## config.mk

```make
export PLATFORM = ihp-sg13g2
export DESIGN_NAME = div_unit_flat
export DESIGN_NICKNAME = d
export VERILOG_FILES = /design/src/rtl/div_pkg.sv /design/src/rtl/div_if.sv /design/src/rtl/div_step.sv /design/src/rtl/div_unit.sv /design/src/flat_wrapper.sv
export SDC_FILE = /design/constraint.sdc
export NUM_CORES = 1
export LEC_CHECK = 0
export BUFFER_PORTS_ARGS = -buffer_cell sg13g2_buf_2
export CORE_UTILIZATION = 65
export DETAILED_ROUTE_END_ITERATION = 8
export PLACE_DENSITY = 0.85
export SETUP_SLACK_MARGIN = 0.02
export SYNTH_ARGS = -nofsm -noshare
export SYNTH_HDL_FRONTEND = slang
export SYNTH_SLANG_ARGS = --single-unit
```

## constraint.sdc

```tcl
create_clock -name clk -period 5 [get_ports clk]
set_clock_uncertainty 0.05 [all_clocks]
set_input_delay 1 -clock clk [delete_from_list [all_inputs] [get_ports clk]]
set_output_delay 1 -clock clk [all_outputs]
set_load 0.03 [all_outputs]
```

## src/rtl/div_pkg.sv

```systemverilog
// div_pkg: shared types and helpers for the iterative divider
//   div_op_t    : funct3[1:0] encoding of DIV/DIVU/REM/REMU
//   div_state_t : divider control states
//   twos_neg    : two's-complement negation, MAX_W bits wide; callers truncate
package div_pkg;
  localparam int MAX_W = 64;
  typedef enum logic [1:0] {DIV = 2'b00, DIVU = 2'b01, REM = 2'b10, REMU = 2'b11} div_op_t;
  typedef enum logic [1:0] {IDLE, CALC, DONE} div_state_t;
  function automatic logic [MAX_W-1:0] twos_neg(input logic [MAX_W-1:0] a);
    return ~a + 1'b1;
  endfunction
endpackage

```

## src/rtl/div_if.sv

```systemverilog
// div_if: request/result handshake bundle for div_unit
//   request : valid_in, ready_out, op_in, rs1_data_in, rs2_data_in, rd_in
//   result  : valid_out, ready_in, result_out, rd_out
//   master drives requests and accepts results; slave is the divider
interface div_if #(
  parameter int DATA_WIDTH = 32,
  parameter int NUM_REGISTERS = 32
);
  localparam int OP_ADDR_WIDTH = $clog2(NUM_REGISTERS);
  logic valid_in;
  logic ready_out;
  logic [1:0] op_in;
  logic [DATA_WIDTH-1:0] rs1_data_in;
  logic [DATA_WIDTH-1:0] rs2_data_in;
  logic [OP_ADDR_WIDTH-1:0] rd_in;
  logic valid_out;
  logic ready_in;
  logic [DATA_WIDTH-1:0] result_out;
  logic [OP_ADDR_WIDTH-1:0] rd_out;
  modport master (
    output valid_in, op_in, rs1_data_in, rs2_data_in, rd_in, ready_in,
    input ready_out, valid_out, result_out, rd_out
  );
  modport slave (
    input valid_in, op_in, rs1_data_in, rs2_data_in, rd_in, ready_in,
    output ready_out, valid_out, result_out, rd_out
  );
endinterface

```

## src/rtl/div_step.sv

```systemverilog
// div_step: one combinational restoring-division iteration
//   rem_in/quo_in/dvs_in : partial remainder, shifting quotient, divisor
//   rem_out/quo_out      : values after one shift-compare-subtract step
module div_step #(
  parameter int DATA_WIDTH = 32
) (
  input  logic [DATA_WIDTH-1:0] rem_in,
  input  logic [DATA_WIDTH-1:0] quo_in,
  input  logic [DATA_WIDTH-1:0] dvs_in,
  output logic [DATA_WIDTH-1:0] rem_out,
  output logic [DATA_WIDTH-1:0] quo_out
);
  logic [DATA_WIDTH:0] sh;
  logic ge;
  always_comb begin
    // one extra bit: the shifted remainder can exceed DATA_WIDTH bits
    sh = {rem_in, quo_in[DATA_WIDTH-1]};
    ge = sh >= {1'b0, dvs_in};
    rem_out = ge ? DATA_WIDTH'(sh - {1'b0, dvs_in}) : sh[DATA_WIDTH-1:0];
    quo_out = {quo_in[DATA_WIDTH-2:0], ge};
  end
endmodule

```

## src/rtl/div_unit.sv

```systemverilog
// div_unit: iterative radix-2 restoring divider for RV32M DIV/DIVU/REM/REMU
//   clk, arst_n (async active-low), flush_in (sync abort)
//   bus : div_if.slave request/result handshake with destination tag
//   DIV_EARLY_OUT_EN : divide-by-zero and signed overflow finish after one cycle
module div_unit
  import div_pkg::*;
#(
  parameter int DATA_WIDTH = 32,
  parameter int NUM_REGISTERS = 32
) (
  input logic clk,
  input logic arst_n,
  input logic flush_in,
  div_if.slave bus
);
  localparam int OP_ADDR_WIDTH = $clog2(NUM_REGISTERS);
  localparam int CNT_W = $clog2(DATA_WIDTH);
  localparam logic [CNT_W-1:0] LAST = CNT_W'(DATA_WIDTH - 1);
  localparam logic [DATA_WIDTH-1:0] MOST_NEG = {1'b1, {(DATA_WIDTH-1){1'b0}}};
  div_state_t state_q, state_d;
  div_op_t op_q, op_d;
  logic qneg_q, qneg_d, rneg_q, rneg_d, spec_q, spec_d;
  logic [DATA_WIDTH-1:0] rem_q, rem_d, quo_q, quo_d, dvs_q, dvs_d;
  logic [DATA_WIDTH-1:0] spec_val_q, spec_val_d, res_q, res_d;
  logic [CNT_W-1:0] cnt_q, cnt_d;
  logic [OP_ADDR_WIDTH-1:0] rd_q, rd_d, rd_out_q, rd_out_d;
  logic [DATA_WIDTH-1:0] rem_n, quo_n, abs1, abs2, q_fin, r_fin, res_fin;
  logic accept, calc, fin, early, s1, s2, div0, ovf;
  div_step #(.DATA_WIDTH(DATA_WIDTH)) u_step (
    .rem_in(rem_q), .quo_in(quo_q), .dvs_in(dvs_q),
    .rem_out(rem_n), .quo_out(quo_n)
  );
`ifdef DIV_EARLY_OUT_EN
  assign early = spec_q;
`else
  assign early = 1'b0;
`endif
  always_comb begin
    accept = state_q == IDLE && bus.valid_in && !flush_in;
    calc = state_q == CALC;
    fin = calc && (cnt_q == LAST || early);
    s1 = !bus.op_in[0] && bus.rs1_data_in[DATA_WIDTH-1];
    s2 = !bus.op_in[0] && bus.rs2_data_in[DATA_WIDTH-1];
    abs1 = s1 ? DATA_WIDTH'(twos_neg(MAX_W'(bus.rs1_data_in))) : bus.rs1_data_in;
    abs2 = s2 ? DATA_WIDTH'(twos_neg(MAX_W'(bus.rs2_data_in))) : bus.rs2_data_in;
    div0 = bus.rs2_data_in == '0;
    ovf = !bus.op_in[0] && bus.rs1_data_in == MOST_NEG && bus.rs2_data_in == '1;
    q_fin = qneg_q ? DATA_WIDTH'(twos_neg(MAX_W'(quo_n))) : quo_n;
    r_fin = rneg_q ? DATA_WIDTH'(twos_neg(MAX_W'(rem_n))) : rem_n;
    res_fin = spec_q ? spec_val_q : (op_q inside {REM, REMU}) ? r_fin : q_fin;
  end
  always_comb begin
    op_d = accept ? div_op_t'(bus.op_in) : op_q;
    qneg_d = accept ? s1 ^ s2 : qneg_q;
    rneg_d = accept ? s1 : rneg_q;
    dvs_d = accept ? abs2 : dvs_q;
    rem_d = accept ? '0 : calc ? rem_n : rem_q;
    quo_d = accept ? abs1 : calc ? quo_n : quo_q;
    cnt_d = accept ? '0 : calc ? cnt_q + 1'b1 : cnt_q;
    spec_d = accept ? div0 || ovf : spec_q;
    spec_val_d = !accept ? spec_val_q :
                 div0 ? (bus.op_in[1] ? bus.rs1_data_in : '1) :
                 (bus.op_in[1] ? '0 : bus.rs1_data_in);
    rd_d = accept ? bus.rd_in : rd_q;
    res_d = fin ? res_fin : res_q;
    rd_out_d = fin ? rd_q : rd_out_q;
  end
  always_ff @(posedge clk or negedge arst_n)
    if (!arst_n) begin
      op_q <= DIV;
      qneg_q <= 1'b0;
      rneg_q <= 1'b0;
      dvs_q <= '0;
      rem_q <= '0;
      quo_q <= '0;
      cnt_q <= '0;
      spec_q <= 1'b0;
      spec_val_q <= '0;
      rd_q <= '0;
      res_q <= '0;
      rd_out_q <= '0;
    end else begin
      op_q <= op_d;
      qneg_q <= qneg_d;
      rneg_q <= rneg_d;
      dvs_q <= dvs_d;
      rem_q <= rem_d;
      quo_q <= quo_d;
      cnt_q <= cnt_d;
      spec_q <= spec_d;
      spec_val_q <= spec_val_d;
      rd_q <= rd_d;
      res_q <= res_d;
      rd_out_q <= rd_out_d;
    end
  always_ff @(posedge clk or negedge arst_n)
    if (!arst_n) state_q <= IDLE;
    else state_q <= state_d;
  always_comb
    state_d = flush_in ? IDLE :
              accept ? CALC :
              fin ? DONE :
              (state_q == DONE && bus.ready_in) ? IDLE : state_q;
  always_comb begin
    bus.ready_out = state_q == IDLE;
    bus.valid_out = state_q == DONE;
    bus.result_out = res_q;
    bus.rd_out = rd_out_q;
  end
endmodule

```

## src/flat_wrapper.sv

```systemverilog
// flat-port wrapper written by rule: the top's interface ports become plain ports
module div_unit_flat import div_pkg::*;
#(
  parameter int DATA_WIDTH = 32,
  parameter int NUM_REGISTERS = 32
)
  (clk, arst_n, flush_in, bus_valid_in, bus_op_in, bus_rs1_data_in, bus_rs2_data_in, bus_rd_in, bus_ready_in, bus_ready_out, bus_valid_out, bus_result_out, bus_rd_out);
  div_if #(.DATA_WIDTH(DATA_WIDTH), .NUM_REGISTERS(NUM_REGISTERS)) bus_i ();
  input logic clk;
  input logic arst_n;
  input logic flush_in;
  input wire logic [$bits(bus_i.valid_in)-1:0] bus_valid_in;
  input wire logic [$bits(bus_i.op_in)-1:0] bus_op_in;
  input wire logic [$bits(bus_i.rs1_data_in)-1:0] bus_rs1_data_in;
  input wire logic [$bits(bus_i.rs2_data_in)-1:0] bus_rs2_data_in;
  input wire logic [$bits(bus_i.rd_in)-1:0] bus_rd_in;
  input wire logic [$bits(bus_i.ready_in)-1:0] bus_ready_in;
  output wire logic [$bits(bus_i.ready_out)-1:0] bus_ready_out;
  output wire logic [$bits(bus_i.valid_out)-1:0] bus_valid_out;
  output wire logic [$bits(bus_i.result_out)-1:0] bus_result_out;
  output wire logic [$bits(bus_i.rd_out)-1:0] bus_rd_out;
  assign bus_i.valid_in = bus_valid_in;
  assign bus_i.op_in = bus_op_in;
  assign bus_i.rs1_data_in = bus_rs1_data_in;
  assign bus_i.rs2_data_in = bus_rs2_data_in;
  assign bus_i.rd_in = bus_rd_in;
  assign bus_i.ready_in = bus_ready_in;
  assign bus_ready_out = bus_i.ready_out;
  assign bus_valid_out = bus_i.valid_out;
  assign bus_result_out = bus_i.result_out;
  assign bus_rd_out = bus_i.rd_out;
  div_unit #(.DATA_WIDTH(DATA_WIDTH), .NUM_REGISTERS(NUM_REGISTERS)) u_core (.clk(clk), .arst_n(arst_n), .flush_in(flush_in), .bus(bus_i));
endmodule
```

==> results.sh, run 1 <==
export IMPL_outcome="finished with violations"
export IMPL_violations="max-fanout violations"
export IMPL_hold_viol_final=0
export IMPL_criticalPathCategory="in2reg"
export IMPL_dr_pass1_iters=5
export IMPL_grt_remaining_overflow=0
export IMPL_critPathBufInv=3
export IMPL_via_per_inst=6.90
export IMPL_synth_largest_area_cell="dfrbpq_1"
export IMPL_antenna_found_initial=0
export IMPL_die_x_microns=236
export IMPL_initial_utilization_pct=66.6
export IMPL_relSlewSlack_pct=68.6
export IMPL_numCtsBuffers=49
export IMPL_yosysSeqAreaShare_pct=33.9
export IMPL_r2r_cells=20
export IMPL_power_leakage_uw=0.904
export IMPL_routedWlPerCell_microns=29.1
export IMPL_yosys_most_used_dff="dfrbpq_1"
export IMPL_grt_pass1_vias=13300
export IMPL_tap_cell_count=0
export IMPL_clk_latency_ns=0.38
export IMPL_worst_ep_required_time_ns=5.20
export IMPL_clk_pin_slew_worst_paths_ns=0.03
export IMPL_synth_common_cells="o21ai_1 (271), buf_1 (192), nand2_1 (187)"
export IMPL_reg2reg_to="u_core.bus.result_out[29]"
export IMPL_htreeDepth=5
export IMPL_ctsResizeCount=0
export IMPL_hold_path_end="u_core.dvs_q[11]"
export IMPL_io_pins=115
export IMPL_finalSetupTns_ns=0
export IMPL_setup_viol=0
export IMPL_synth_area_leaders="dfrbpq_1 (34%), o21ai_1 (9.4%), xnor2_1 (6.3%)"
export IMPL_io_buffers=114
export IMPL_fmax_mhz=251
export IMPL_cellPowerDensity_nw_per_um2=269
export IMPL_worstHoldStart="u_core.dvs_q[11]"
export IMPL_synth_top_cell_area_share_pct=33.9
export IMPL_antenna_left=0
export IMPL_num_vias=13900
export IMPL_slowest_delay_ns=0.54
export IMPL_slew_violations=0
export IMPL_clk_path_buf_depth=3
export IMPL_drv_cap=0
export IMPL_coreArea_sq_um=39300
export IMPL_min_period_ns=3.98
export IMPL_crit_path_cell_trace="buf_2 > or3_1 > nor4_2 > nand3b_1 > nor4_2 > nand3_1 > nor3_2 > nand2b_2 > nor3_2 > nand2b_2 > nor3_2 > nand2b_2 > nor2_2 > nand3b_1 > nor4_2 > buf_1 > buf_1 > o21ai_1 > o21ai_1"
export IMPL_grt_max_degree=17
export IMPL_rsz0062_at_grt="false"
export IMPL_die_h_microns=236
export IMPL_hpwlAfterDp_microns=46400
export IMPL_ctsHoldBuffers=0
export IMPL_cts_setup_buffers=0
export IMPL_fin_crit_sh_pct=79.6
export IMPL_drt_iter0_markers=1242
export IMPL_layout_drive_gt1_share_pct=9.95
export IMPL_worst_slew_pin_slew_ns=0.786
export IMPL_ys_warn_count=1
export IMPL_die_area_sq_um=55600
export IMPL_synth_seq_cells=181
export IMPL_cts_tree="built"
export IMPL_irDropWorstVdd_mv=6.05
export IMPL_clock_sinks=181
export IMPL_rrSetupSlack_ns=1.14
export IMPL_syn_avg_cell_area_sq_um=13.5
export IMPL_worst_endpoint_arrival_ns=4.18
export IMPL_nNetsFinal=2078
export IMPL_remaining_drc_errors=0
export IMPL_worstSetupEndpointType="flop"
export IMPL_syn_inst=1943
export IMPL_syn_area_sq_um=26200
export IMPL_cts_root_buf="buf_8"
export IMPL_startpoint_type="primary input"
export IMPL_worstHoldPathCells=2
export IMPL_synth_cell_type_count=38
export IMPL_diodes=0
export IMPL_r2r_start="u_core.dvs_q[1]"
export IMPL_grt_pass1_wl_microns=90700
export IMPL_holdWs_ns=0.233
export IMPL_track_usage_pct=13.9
export IMPL_gp_congestion=0.529
export IMPL_hold_path_class="reg2reg"
export IMPL_drv_fanout=1
export IMPL_row_count=52
export IMPL_crit_fanout=8
export IMPL_synth_most_common_cell="o21ai_1"
export IMPL_critPathTopFamily="simple AND/OR/NAND/NOR gates"
export IMPL_cp_slowest_cell="nor4_2"
export IMPL_synth_fp_nets=2019
export IMPL_drt_wl_total_microns=58600
export IMPL_area_delta_synth_final_pct=5.23
-- stage by stage --
step | power, uW | setup slack, ns | utilization (%) | cell area (sq um) | std cells
2_1_floorplan | 5200 | 1.60 | - | 26200 | 1943
3_3_place_gp | 5740 | 0.837 | 66.1 | 26000 | 1951
3_5_place_dp | 5840 | 0.709 | 66.1 | 26000 | 1951
4_1_cts | 7300 | 1.09 | 70.0 | 27600 | 2011
5_1_grt | 7770 | 0.894 | 70.0 | 27600 | 2011
6_report | 7400 | 1.02 | 70.0 | 27600 | 2011
-- power by group --
| group | switching (uW) | internal [uW] |
|---|---|---|
| logic | 2050 | 1240 |
| registers | 285 | 2380 |
| clock network | 484 | 957 |
| total | 2820 | 4580 |
-- worst register-to-register path, stage by stage (launching register included) --
cell and delay, ns:
dfrbpq_1 0.21, buf_1 0.16, nor2b_1 0.17, a221oi_1 0.08, a221oi_1 0.40, nand3b_1 0.17
nand4_1 0.38, a21o_1 0.24, a21o_2 0.16, buf_1 0.16, buf_1 0.15, o21ai_1 0.07
a22oi_1 0.16, nor4_2 0.26, a21oi_2 0.10, or2_1 0.17, o21ai_1 0.13, xnor2_1 0.11
a21oi_1 0.08, o21ai_1 0.20, a21oi_1 0.11
-- worst max path at each step --
stage,slack (ns),from,depth (start not counted),end
2_1_floorplan,1.60,bus_rs2_data_in[1],22,u_core.spec_val_q[29]
3_3_place_gp,0.84,bus_rs2_data_in[1],19,u_core.spec_val_q[20]
3_5_place_dp,0.71,bus_rs2_data_in[1],19,u_core.spec_val_q[20]
4_1_cts,1.09,bus_rs2_data_in[1],19,u_core.spec_val_q[24]
5_1_grt,0.89,bus_rs2_data_in[1],19,u_core.spec_val_q[24]
6_report,1.02,bus_rs2_data_in[1],19,u_core.spec_val_q[24]
-- flip-flops by register name (all words and copies together), names as in the netlist --
signal and cells:
u_core.bus.result_out 32, u_core.dvs_q 32, u_core.quo_q 32, u_core.rem_q 32, u_core.spec_val_q 32, u_core.bus.rd_out 5
u_core.cnt_q 5, u_core.rd_q 5, u_core.state_q 2, u_core.op_q 1, u_core.qneg_q 1, u_core.rneg_q 1
u_core.spec_q 1
-- final cells by class --
| class | count | area, sq um |
|---|---|---|
| Multi-Input combinational cell | 1436 | 14600 |
| Inverter | 60 | 328 |
| Clock buffer | 49 | 1500 |
| Fill cell | 1896 | 11800 |
| Sequential cell | 181 | 8870 |
| Clock inverter | 11 | 59.9 |
| Timing Repair Buffer | 274 | 2200 |
-- routing by layer --
layer	GRT usage, %	routed length (microns)	vias to the layer above	share of wire, %
Metal1	-	-	6776	-
Metal2	32.3	27500	6424	47
Metal3	23.3	27300	652	47
Metal4	0.431	3470	30	5.9
Metal5	0.227	332	-	0.57
-- cell families (layout without fill, tap and decap cells) --
logic type	count (synthesis)	after routing	share of synthesized area [%]
flops	181	181	33.9
xor+xnor	180	180	9.98
buf+inv	326	394	10.4
mux	34	34	2.36
compound gates	482	482	17.9
simple gates	740	740	25.5
-- cell usage in the layout (no fill, tap or decap), types with 27 or more instances in the layout --
master and count:
o21ai_1 271, nand2_1 187, dfrbpq_1 181, buf_1 159, nor2_1 137, buf_2 115
xnor2_1 113, a21oi_1 111, nand2b_1 74, inv_1 70, nand3_1 69, xor2_1 67
nor2b_1 66, a22oi_1 49, mux2_1 34, buf_8 33, nor3_1 31, or2_1 27
Power figures use the tool's default switching activity.
==> inputs of run 2 (changes only) <==
CORE_UTILIZATION = 62   (was 65)
PLACE_DENSITY = 0.82   (was 0.85)
clock period = 4.1 ns   (was 5 ns; I/O delays follow)
==> results.sh, run 2 (synthesized netlist as in run 1, its figures left out) <==
export IMPL_drv_fanout=1
export IMPL_fin_crit_sh_pct=87.4
export IMPL_crit_start="u_core.dvs_q[1]"
export IMPL_io_pins=115
export IMPL_switching_share_pct=37.9
export IMPL_fmax_mhz=279
export IMPL_io_buffers=114
export IMPL_slowest_delay_ns=0.40
export IMPL_min_period_ns=3.58
export IMPL_combPwrFrac_pct=44.5
export IMPL_r2r_start="u_core.dvs_q[1]"
export IMPL_dp_cells=1960
export IMPL_coreArea_sq_um=41100
export IMPL_crit_end="u_core.bus.result_out[17]"
export IMPL_worstSetupEndpointType="flop"
export IMPL_grt_remaining_overflow=0
export IMPL_drv_cap=0
export IMPL_diodes=0
export IMPL_irDropWorstVdd_mv=7.14
export IMPL_violations="max-fanout violations"
export IMPL_cts_tree="built"
export IMPL_slew_violations=0
export IMPL_track_usage_pct=13.0
export IMPL_via_per_inst=6.68
export IMPL_crit_path_cell_trace="buf_1 > nand2b_1 > a221oi_1 > a221oi_1 > buf_1 > o21ai_1 > a221oi_1 > nor4_1 > xnor2_1 > a21oi_1 > nor3_1 > nor2_1 > or2_1 > buf_1 > nor2b_1 > xnor2_1 > a221oi_1 > mux2_1"
export IMPL_antenna_left=0
export IMPL_finalNonFillerCells=2020
export IMPL_worst_endpoint_arrival_ns=3.80
export IMPL_nNetsFinal=2087
export IMPL_num_vias=13500
export IMPL_gp_congestion=0.523
export IMPL_cellPowerDensity_nw_per_um2=327
export IMPL_grt_pass1_vias=13200
export IMPL_relSlewSlack_pct=77.1
export IMPL_area_delta_synth_final_pct=5.51
export IMPL_reg2reg_to="u_core.bus.result_out[17]"
export IMPL_crit_fanout=8
export IMPL_ctsHoldBuffers=0
export IMPL_finalSetupTns_ns=0
export IMPL_clock_sinks=181
export IMPL_cts_root_buf="buf_8"
export IMPL_grt_pass1_wl_microns=88800
export IMPL_dr_pass1_iters=5
export IMPL_crit_top_cell="a221oi_1"
export IMPL_drt_iter0_markers=1013
export IMPL_htreeDepth=5
export IMPL_numCtsBuffers=49
export IMPL_rsz0062_at_grt="false"
export IMPL_initial_utilization_pct=63.8
export IMPL_setup_viol=0
export IMPL_worst_ep_required_time_ns=4.32
export IMPL_grt_max_degree=17
export IMPL_die_x_microns=241
export IMPL_die_area_sq_um=57800
export IMPL_cts_setup_buffers=0
export IMPL_hold_path_class="reg2reg"
export IMPL_internal_power_uw=5610
export IMPL_clk_pin_slew_worst_paths_ns=0.03
export IMPL_routedWlPerCell_microns=28.6
export IMPL_startpoint_type="flop"
export IMPL_remaining_drc_errors=0
export IMPL_r2r_cells=18
export IMPL_row_count=53
export IMPL_outcome="finished with violations"
export IMPL_cp_slowest_cell="o21ai_1"
export IMPL_pwr_share_seq_pct=36.0
export IMPL_tap_cell_count=0
export IMPL_hpwlAfterDp_microns=46600
export IMPL_clockPowerShare_pct=19.5
export IMPL_layout_commonest_cell="o21ai_1"
export IMPL_rrSetupSlack_ns=0.52
export IMPL_criticalPathCategory="reg2reg"
export IMPL_clk_path_buf_depth=3
export IMPL_die_h_microns=241
export IMPL_drt_wl_total_microns=57800
export IMPL_ctsResizeCount=0
export IMPL_worst_slew_pin_slew_ns=0.574
export IMPL_layout_drive_gt1_share_pct=10.0
export IMPL_switchingPower_uw=3430
export IMPL_clk_latency_ns=0.39
export IMPL_antenna_found_initial=0
export IMPL_power_leakage_uw=1.00
export IMPL_layout_common_cells="o21ai_1 (271), nand2_1 (187), dfrbpq_1 (181)"
export IMPL_hold_viol_final=0
## run 2: worst min-delay path by stage
stage / slack [ns] / cells past startpoint / to / startpoint
2_1_floorplan: 0.21 / 2 / u_core.spec_val_q[16] / u_core.spec_val_q[16]
3_3_place_gp: 0.22 / 2 / u_core.bus.result_out[12] / u_core.bus.result_out[12]
3_5_place_dp: 0.23 / 2 / u_core.bus.result_out[12] / u_core.bus.result_out[12]
4_1_cts: 0.24 / 2 / u_core.bus.result_out[12] / u_core.bus.result_out[12]
5_1_grt: 0.25 / 2 / u_core.bus.result_out[1] / u_core.bus.result_out[1]
6_report: 0.23 / 2 / u_core.bus.result_out[12] / u_core.bus.result_out[12]
## run 2: worst max-delay path: cells and delay by family, from the launching register on
family / cells / cell delay (ns)
compound gates: 6 / 1.38
simple gates: 6 / 0.99
buf+inv: 3 / 0.46
xor+xnor: 2 / 0.24
flops: 1 / 0.18
mux: 1 / 0.16
## run 2: stage by stage
step	total power, uW	setup slack (ns)	area, sq um	util, %	hold slack (ns)
global placement	7080	0.434	26100	63.5	0.223
global route	9510	0.266	27600	67.3	0.253
finish	9040	0.518	27600	67.3	0.234
detailed placement	7180	0.312	26100	63.5	0.227
CTS	8940	0.554	27600	67.3	0.237
floorplan	6340	0.885	26200	-	0.211
## run 2: area by class of cell
cell class,count,area (sq um)
Multi-Input combinational cell,1436,14600
Fill cell,2052,13400
Sequential cell,181,8870
Timing Repair Buffer,283,2270
Clock buffer,49,1500
Inverter,60,328
Clock inverter,11,59.9
## run 2: power by group through the flow
stage	Sequential, uW	Combinational [uW]	Clock (uW)
3_3_place_gp	3250	3820	0
3_5_place_dp	3260	3920	0
6_report	3260	4020	1760
4_1_cts	3240	3940	1750
2_1_floorplan	2990	3350	0
5_1_grt	3290	4380	1830
## run 2: layer usage
metal	track usage [%]	up-vias	wire length, microns	part of all wire, %
Metal4	0.378	13	2690	4.7
Metal2	29.8	6199	27100	47
Metal1	-	6776	-	-
Metal3	22.6	515	28000	48
Metal5	0.0240	-	84	0.15
